==> src/rtl/mem_arbiter_pkg.sv <==
// Shared CPU/memory types for the memory arbiter: RAM handshake states,
// arbiter FSM states and the source-id encoding used on grant_id.
package mem_arbiter_pkg;

    typedef enum logic [1:0] {
        RAM_FREE   = 2'd0,
        RAM_BUSY   = 2'd1,
        RAM_ACCESS = 2'd2,
        RAM_ERROR  = 2'd3
    } ramstate_e;

    typedef enum logic {
        IDLE  = 1'b0,
        GRANT = 1'b1
    } arb_state_e;

    localparam int SRC_ID_W = 16;
    typedef logic [SRC_ID_W-1:0] src_id_t;

    // Data source of core c is 2*c, instruction source is 2*c+1.
    function automatic src_id_t make_src_id(input int unsigned core, input logic instr);
        return src_id_t'(core * 2 + (instr ? 1 : 0));
    endfunction

    function automatic int idx_w(input int n);
        return (n > 1) ? $clog2(n) : 1;
    endfunction

endpackage

==> src/rtl/mem_arbiter_rr_picker.sv <==
// Round-robin picker: returns the first requesting core at or after rr,
// wrapping around, plus a valid flag when any core requests.
module rr_picker #(
    parameter int CPUS = 2,
    parameter int CW   = 1
) (
    input  logic [CPUS-1:0] req_i,
    input  logic [CW-1:0]   rr_i,
    output logic [CW-1:0]   idx_o,
    output logic            vld_o
);

    int c;

    always_comb begin
        idx_o = '0;
        vld_o = 1'b0;
        c     = 0;
        for (int i = 0; i < CPUS; i++) begin
            c = int'(rr_i) + i;
            if (c >= CPUS) c = c - CPUS;
            if (!vld_o && req_i[c]) begin
                vld_o = 1'b1;
                idx_o = CW'(c);
            end
        end
    end

endmodule

==> src/rtl/mem_arbiter.sv <==
// Round-robin arbiter sharing one RAM port between the instruction and data
// ports of CPUS cores; data beats instruction within a core, writes beat reads.
module mem_arbiter
    import mem_arbiter_pkg::*;
#(
    parameter int CPUS    = 2,
    parameter int AW      = 32,
    parameter int DW      = 32,
    parameter int TIMEOUT = 255
) (
    input  logic                       CLK,
    input  logic                       RST,
    input  logic [CPUS-1:0]            cpu_iREN,
    input  logic [CPUS-1:0]            cpu_dREN,
    input  logic [CPUS-1:0]            cpu_dWEN,
    input  logic [CPUS*AW-1:0]         cpu_iaddr,
    input  logic [CPUS*AW-1:0]         cpu_daddr,
    input  logic [CPUS*DW-1:0]         cpu_dstore,
    output logic [CPUS-1:0]            cpu_iwait,
    output logic [CPUS-1:0]            cpu_dwait,
    output logic [CPUS*DW-1:0]         cpu_iload,
    output logic [CPUS*DW-1:0]         cpu_dload,
    output logic [AW-1:0]              ramaddr,
    output logic [DW-1:0]              ramstore,
    output logic                       ramREN,
    output logic                       ramWEN,
    input  logic [DW-1:0]              ramload,
    input  logic [1:0]                 ramstate,
    output logic                       busy,
    output logic [$clog2(2*CPUS)-1:0]  grant_id,
    output logic                       timeout_err
);

    localparam int CW   = idx_w(CPUS);
    localparam int GIDW = $clog2(2*CPUS);
    localparam int CNTW = $clog2(TIMEOUT + 1);

    arb_state_e      state_q, state_d;
    logic [CW-1:0]   rr_q, rr_d;
    logic [CW-1:0]   gcore_q, gcore_d;
    logic            ginstr_q, ginstr_d;
    logic [CNTW-1:0] cnt_q, cnt_d;
    logic            tout_q, tout_d;

    ramstate_e       rs;
    logic [CPUS-1:0] any_req;
    logic [CW-1:0]   pick_idx;
    logic            pick_vld;
    logic [CW-1:0]   rr_next;
    logic            g_active;

    logic [AW-1:0] iaddr_a  [CPUS];
    logic [AW-1:0] daddr_a  [CPUS];
    logic [DW-1:0] dstore_a [CPUS];

    for (genvar c = 0; c < CPUS; c++) begin : g_unpack
        assign iaddr_a[c]  = cpu_iaddr[c*AW +: AW];
        assign daddr_a[c]  = cpu_daddr[c*AW +: AW];
        assign dstore_a[c] = cpu_dstore[c*DW +: DW];
    end

    assign rs      = ramstate_e'(ramstate);
    assign any_req = cpu_iREN | cpu_dREN | cpu_dWEN;

    rr_picker #(
        .CPUS (CPUS),
        .CW   (CW)
    ) u_pick (
        .req_i (any_req),
        .rr_i  (rr_q),
        .idx_o (pick_idx),
        .vld_o (pick_vld)
    );

    // Pointer moves past the granted core on completion or timeout.
    always_comb begin
        if (CPUS == 1)                     rr_next = '0;
        else if (gcore_q == CW'(CPUS - 1)) rr_next = '0;
        else                               rr_next = gcore_q + CW'(1);
    end

    // The grant tracks the live request; a withdrawn request ends it at once.
    assign g_active = ginstr_q ? cpu_iREN[gcore_q]
                               : (cpu_dREN[gcore_q] | cpu_dWEN[gcore_q]);

    always_comb begin
        state_d   = state_q;
        rr_d      = rr_q;
        gcore_d   = gcore_q;
        ginstr_d  = ginstr_q;
        cnt_d     = cnt_q;
        tout_d    = 1'b0;
        ramREN    = 1'b0;
        ramWEN    = 1'b0;
        ramaddr   = '0;
        ramstore  = '0;
        cpu_iwait = cpu_iREN;
        cpu_dwait = cpu_dREN | cpu_dWEN;
        case (state_q)
            IDLE: begin
                if (pick_vld) begin
                    gcore_d  = pick_idx;
                    ginstr_d = ~(cpu_dREN[pick_idx] | cpu_dWEN[pick_idx]);
                    cnt_d    = '0;
                    state_d  = GRANT;
                end
            end
            GRANT: begin
                if (!g_active) begin
                    state_d = IDLE;
                end else begin
                    if (ginstr_q) begin
                        ramREN  = 1'b1;
                        ramaddr = iaddr_a[gcore_q];
                    end else begin
                        ramWEN   = cpu_dWEN[gcore_q];
                        ramREN   = cpu_dREN[gcore_q] & ~cpu_dWEN[gcore_q];
                        ramaddr  = daddr_a[gcore_q];
                        ramstore = dstore_a[gcore_q];
                    end
                    if (rs == RAM_ACCESS) begin
                        if (ginstr_q) cpu_iwait[gcore_q] = 1'b0;
                        else          cpu_dwait[gcore_q] = 1'b0;
                        rr_d    = rr_next;
                        state_d = IDLE;
                    end else begin
                        cnt_d = cnt_q + CNTW'(1);
                        if (cnt_q == CNTW'(TIMEOUT - 1)) begin
                            tout_d  = 1'b1;
                            rr_d    = rr_next;
                            state_d = IDLE;
                        end
                    end
                end
            end
            default: state_d = IDLE;
        endcase
    end

    always_ff @(posedge CLK or posedge RST) begin
        if (RST) begin
            state_q  <= IDLE;
            rr_q     <= '0;
            gcore_q  <= '0;
            ginstr_q <= 1'b0;
            cnt_q    <= '0;
            tout_q   <= 1'b0;
        end else begin
            state_q  <= state_d;
            rr_q     <= rr_d;
            gcore_q  <= gcore_d;
            ginstr_q <= ginstr_d;
            cnt_q    <= cnt_d;
            tout_q   <= tout_d;
        end
    end

    assign busy        = (state_q == GRANT);
    assign grant_id    = busy ? GIDW'(make_src_id(32'(gcore_q), ginstr_q)) : '0;
    assign timeout_err = tout_q;
    assign cpu_iload   = {CPUS{ramload}};
    assign cpu_dload   = {CPUS{ramload}};

endmodule
==> config.mk <==
export PLATFORM = asap7
export DESIGN_NAME = mem_arbiter
export DESIGN_NICKNAME = d
export VERILOG_FILES = /design/src/rtl/mem_arbiter_pkg.sv /design/src/rtl/mem_arbiter_rr_picker.sv /design/src/rtl/mem_arbiter.sv
export SDC_FILE = /design/constraint.sdc
export NUM_CORES = 1
export LEC_CHECK = 0
export ABC_AREA = 1
export BUFFER_PORTS_ARGS = -buffer_cell BUFx2_ASAP7_75t_R
export CAP_MARGIN = 20
export CORE_AREA = 1.5 1.5 19.7 10.9
export CORNER = BC
export DETAILED_ROUTE_END_ITERATION = 16
export DIE_AREA = 0 0 21.2 12.4
export PLACE_DENSITY_LB_ADDON = 0.25
export SYNTH_ARGS = -nofsm -noshare
export SYNTH_HDL_FRONTEND = slang
export SYNTH_HIERARCHICAL = 1
export SYNTH_MINIMUM_KEEP_SIZE = 0
export SYNTH_SLANG_ARGS = --single-unit
==> constraint.sdc <==
# times in ps, capacitances in fF
create_clock -name CLK -period 210 [get_ports CLK]
set_clock_uncertainty 15 [all_clocks]
set_input_delay 21 -clock CLK [delete_from_list [all_inputs] [get_ports CLK]]
set_output_delay 21 -clock CLK [all_outputs]
set_load 2 [all_outputs]
; Word-level counts from Yosys, hierarchy flattened
; Cells that the tools add are included.
[word_totals]
wordCells = 117
output_inout_bits = 202
in_bits = 234
regBits = 13
[classes]
mux = 72
n_eq_ne = 5
bitwise = 13
add_sub_neg = 6
magnitude_cmp = 8
reduce_logical = 7
[ops]
columns = operator, n
row1 = 32-bit two-way mux, 17
row2 = 32-bit by 3-bit less-than comparator with 1-bit output (second input constant), 2
row3 = 1-bit two-way mux, 40
row4 = 32-bit by 3-bit greater-or-equal comparator with 1-bit output (second input constant), 1
row5 = 32-bit by 3-bit subtractor with 32-bit output (second input constant), 1
row6 = 8-bit two-way mux, 3
row7 = 2-bit two-way mux, 9
row8 = 8-bit one-hot mux with 2 select lines, 1
row9 = 8-bit by 1-bit adder with 8-bit output (second input constant), 1
row10 = 8-bit equality test (second input constant), 1
row11 = 2-bit bitwise OR, 3
row12 = 3-bit AND reduction, 2
row13 = 2-bit bitwise AND, 2
row14 = 1-bit by 2-bit less-than comparator with 1-bit output (second input constant), 2
row15 = 2-bit != test (second input constant), 2
row16 = 1-bit inverter, 3
row17 = 1-bit by 2-bit subtractor with 3-bit output (second input constant), 1
row18 = 1-bit by 1-bit adder with 2-bit output (second input constant), 1
row19 = 2-bit by 1-bit adder with 2-bit output, 1
row20 = 2-bit equality test (second input constant), 1
row21 = 1-bit by 2-bit greater-or-equal comparator with 1-bit output (second input constant), 1
row22 = 2-bit greater-or-equal comparator (second input constant), 1
row23 = 1-bit logical AND, 2
row24 = 2-bit by 1-bit != test with 1-bit output (second input constant), 1
row25 = other kinds (11), 12

; Logic depth before layout (Yosys ltp)
[depth]
ltp_word = 13
ltp_mapped = 9
mapped_depth_nobuf = 8

; Modules after synthesis
; Netlist, hierarchy kept.
[by_module_without_submodules]
columns = module, cells_per_inst, area_per_inst_um2, seq_area_each_um2, n_inst
row1 = mem_arbiter, 554, 52.109, 4.928, 1
row2 = rr_picker, 4, 0.306, 0.000, 1

; Least setup slack after synthesis
; OpenSTA, ideal clock, no wires.
[synth_path]
path_kind = register to output
from = register gcore_q
to = output ramaddr[10]
slack_ps = 1.0
required_ps = 174.0
arrival_time_ps = 173.0
path_stages_with_launch = 8
path_cell_list = DFFASRHQNx1 -> BUFx6f -> BUFx3 -> OAI21x1 -> OAI21x1 -> AOI21x1 -> BUFx2 -> OA21x2
[synth_via]
elab_chain_len = 7
[synth_rtl]
columns = item, line
row1 = start: declaration, mem_arbiter.sv:40  ; logic [CW-1:0] gcore_q, gcore_d;
row2 = start signal: assignment, mem_arbiter.sv:151  ; gcore_q <= gcore_d;
row3 = 1-bit inverter with 2-bit output (implied by the code), "mem_arbiter.sv:114, mem_arbiter.sv:118"
row4 = 32-bit two-way mux (on tied branches) (3 in a row), "mem_arbiter.sv:118, mem_arbiter.sv:114"
row5 = 32-bit two-way mux, mem_arbiter.sv:112  ; if (ginstr_q) begin
row6 = 32-bit two-way mux (*), mem_arbiter.sv:109  ; if (!g_active) begin
row7 = 32-bit two-way mux (*), mem_arbiter.sv:99  ; case (state_q)
row8 = end: declaration, mem_arbiter.sv:23  ; output logic [AW-1:0] ramaddr,
; Every way passes the cells marked *; elsewhere a longest branch is shown, timed or not. The select of a mux whose other input is x is not followed.

; Final worst setup path
[layout_path]
from = register gcore_q
to = output ramaddr[31]
; Same word-level chain as after synthesis.

==> reports/results.ini <==
[place]
port_buffers = 275
dp_cells = 770
gp_congestion = 0.604
post-dp-hpwl_mm = 1.69
place_area_sq_um = 65.8

[die]
die_area_sq_um = 263
coreArea_sq_um = 167
rows = 34
fp.dieH_um = 12.4
fp.dieW_um = 21.2
ios = 436
start_util_pct = 31.5

[sta]
worst_slew_pin_slew_ps = 109
fin_crit_sh_pct = 125
timing.final.ws_setup_ps = -51.7
rsz0062_at_grt = true
finalMaxSlewViolations = 0
relSlewSlack_pct = 65.8
hold_viol = 0
fin_tns_setup_ps = -3230
fin_crit_ps = 262
setup_viol = 79
fmax_mhz = 3820

[synthesis]
syn-instance-count = 558
syn-cell-area_sq_um = 52.4
yosysTopAreaCell = OA21x2
avgSynthCellArea_sq_um = 0.0939
synth_top_area_share_pct = 31.7
synth.yosys.seq_area_share_pct = 9.40
yosys_warnings = 33
ys_ff_latch = 13
synth_top_cells_by_area = OA21x2, BUFx2, DFFASRHQNx1
synth.distinct_cells = 19

[setup_path]
cp-start-kind = flip-flop
cp-end-kind = primary output
cp.required_ps = 174
r2r-start = gcore_q
worstPathArrival_ps = 226
worstSetupPathType = flip-flop to primary output
worst-path-max-fanout = 45
ff2ff_path_depth = 12
reg2reg_slack_ps = -22
rr_endpoint = cnt_q[2]

[run_status]
violations = setup timing
status = finished, violations left

[clock_network]
cts_root_buf = BUFx4
clockBufferDepth = 2
cts_made_buffers = 3
path_clk_slew_ps = 13
htreeDepth = 1
cts_tree = built
insertion_delay_ps = 37
cts.sinks = 13

[global_routing]
top_usage_layer = M2
use_m2_pct = 19.0
grt_util_m4_pct = 4.87
grt_pass1_vias = 5287
track_usage_pct = 8.73
use_m3_pct = 13.6
grt-ovfl-total = 0
grt_first_pass_wirelength_mm = 2.94
grt_max_degree = 59

[cells_and_area]
diodes = 0
finalInstanceArea_sq_um = 70.0
drive_above_1_share_pct = 74.4
nets = 955
final-instance-count-excl-fill = 788
area_growth_pct = 33.5

[power]
power_density_nw_per_um2 = 40000
total_power_mw = 2.80
max-vdd-ir-drop_mv = 10.0
leakage_nw = 46.6

[drt]
drt-initial-drc-count = 55
viasPerCell = 7.13
ant_nets = 0
vias = 5617
drc = 0
wl_mm = 2.03
wl_per_cell_um = 2.57
firstDrtPassIters = 3

[hold_path]
hold_path_end = ginstr_q
min_path_type = primary input to flip-flop
hold_depth = 4
hp-start = cpu_dWEN[1]

[run]
maxCapViolCount = 0

==> worst max path at each step <==
stage	from	to	slack, ps	cells past startpoint
finish	gcore_q	ramaddr[31]	-52	7
detailed placement	gcore_q	ramaddr[31]	-6	9
global route	gcore_q	ramaddr[31]	-54	9
floorplan	gcore_q	ramaddr[10]	1	7
CTS	gcore_q	ramstore[2]	-44	9
global placement	gcore_q	ramaddr[6]	-5	9
==> through the flow <==
step           setup slack, ps  util (%)  hold WS (ps)
3_5_place_dp             -6.49      39.5          23.1
4_1_cts                  -43.5      41.6          6.40
5_1_grt                  -54.2      42.0          7.81
6_report                 -51.7      42.0          6.71
2_1_floorplan            0.972         -          8.55
3_3_place_gp             -5.02      39.5          22.8
==> worst max-delay path, stage by stage (launching register included) <==
cell and delay [ps]:
DFFASRHQNx1 42, BUFx6f 19, BUFx12f 15, BUFx12f 13, OA21x2 29, OA21x2 16
OA21x2 19, BUFx3 14
==> power by group <==
part           total (mW)  switching (mW)  internal (mW)
Clock              0.0719          0.0317         0.0402
Combinational        2.61            1.14           1.47
Sequential          0.123          0.0175          0.106
==> synth_stat cells (all sizes together) <==
cell type    n
AOI21       10
NAND2       27
NOR2        14
XOR2         3
OA21       163
AND3        38
OAI21       13
OR2          1
AND4         2
DFFASRHQN   13
INV         26
TIEHI        1
AND2        41
BUF        168
AO21        38
==> layout by cell type, fill, tap and decap left out <==
master,count
AND2x2,39
BUFx2,208
INVx1,23
NAND2x1,21
NOR2x1,13
DFFASRHQNx1,13
OAI21x1,13
INVx2,2
BUFx4,3
INVx4,1
BUFx12f,3
NAND2x2,6
NOR2x2,1
AO21x1,38
OR2x2,1
OA21x2,163
BUFx24,1
AND2x4,2
XOR2x2,3
BUFx3,83
AND3x1,38
TIEHIx1,13
BUFx6f,20
AOI21x1,10
AND4x1,2
==> sequential cells by signal, indices dropped and copies added (netlist names) <==
signal,count
rr_q,1
timeout_err,1
cnt_q,8
gcore_q,1
ginstr_q,1
busy,1
==> cell type report <==
type	count	area (sq um)
inverter	26	1.21
multi-input combinational	350	34.4
tap	68	1.98
clock buffer	4	0.379
sequential	13	4.93
tie	13	0.569
timing repair buffer	314	26.5
fill	857	96.6
==> metal layers <==
layer,part of all wire (%),vias up,wire length (um)
M7,0,-,0
M2,36,2726,722
M5,9.5,123,193
M6,3.6,0,73
M1,-,2055,-
M4,16,203,320
M3,35,510,719
==> what timing repair did <==
action | in CTS | in global routing
setup buffers | 6 | 4
pin swaps | 11 | 7
hold endpoints to repair | 13 | 0
setup endpoints to repair | 69 | 81
hold buffers | 2 | 0
cloned | 4 | 0
gates resized for setup | 99 | 8
==> cells by family (layout without fill, tap and decap cells) <==
logic type	after synthesis	after routing	synth area share, %
xor gates and xnor gates	3	3	0.918
buffers and inverters	194	344	25.8
DFF	13	13	9.40
other	1	13	0.0834
AOI/OAI and AO/OA	224	224	43.2
and+or+nand+nor	123	123	20.6
Note: power is estimated with default switching activity, not from simulation.
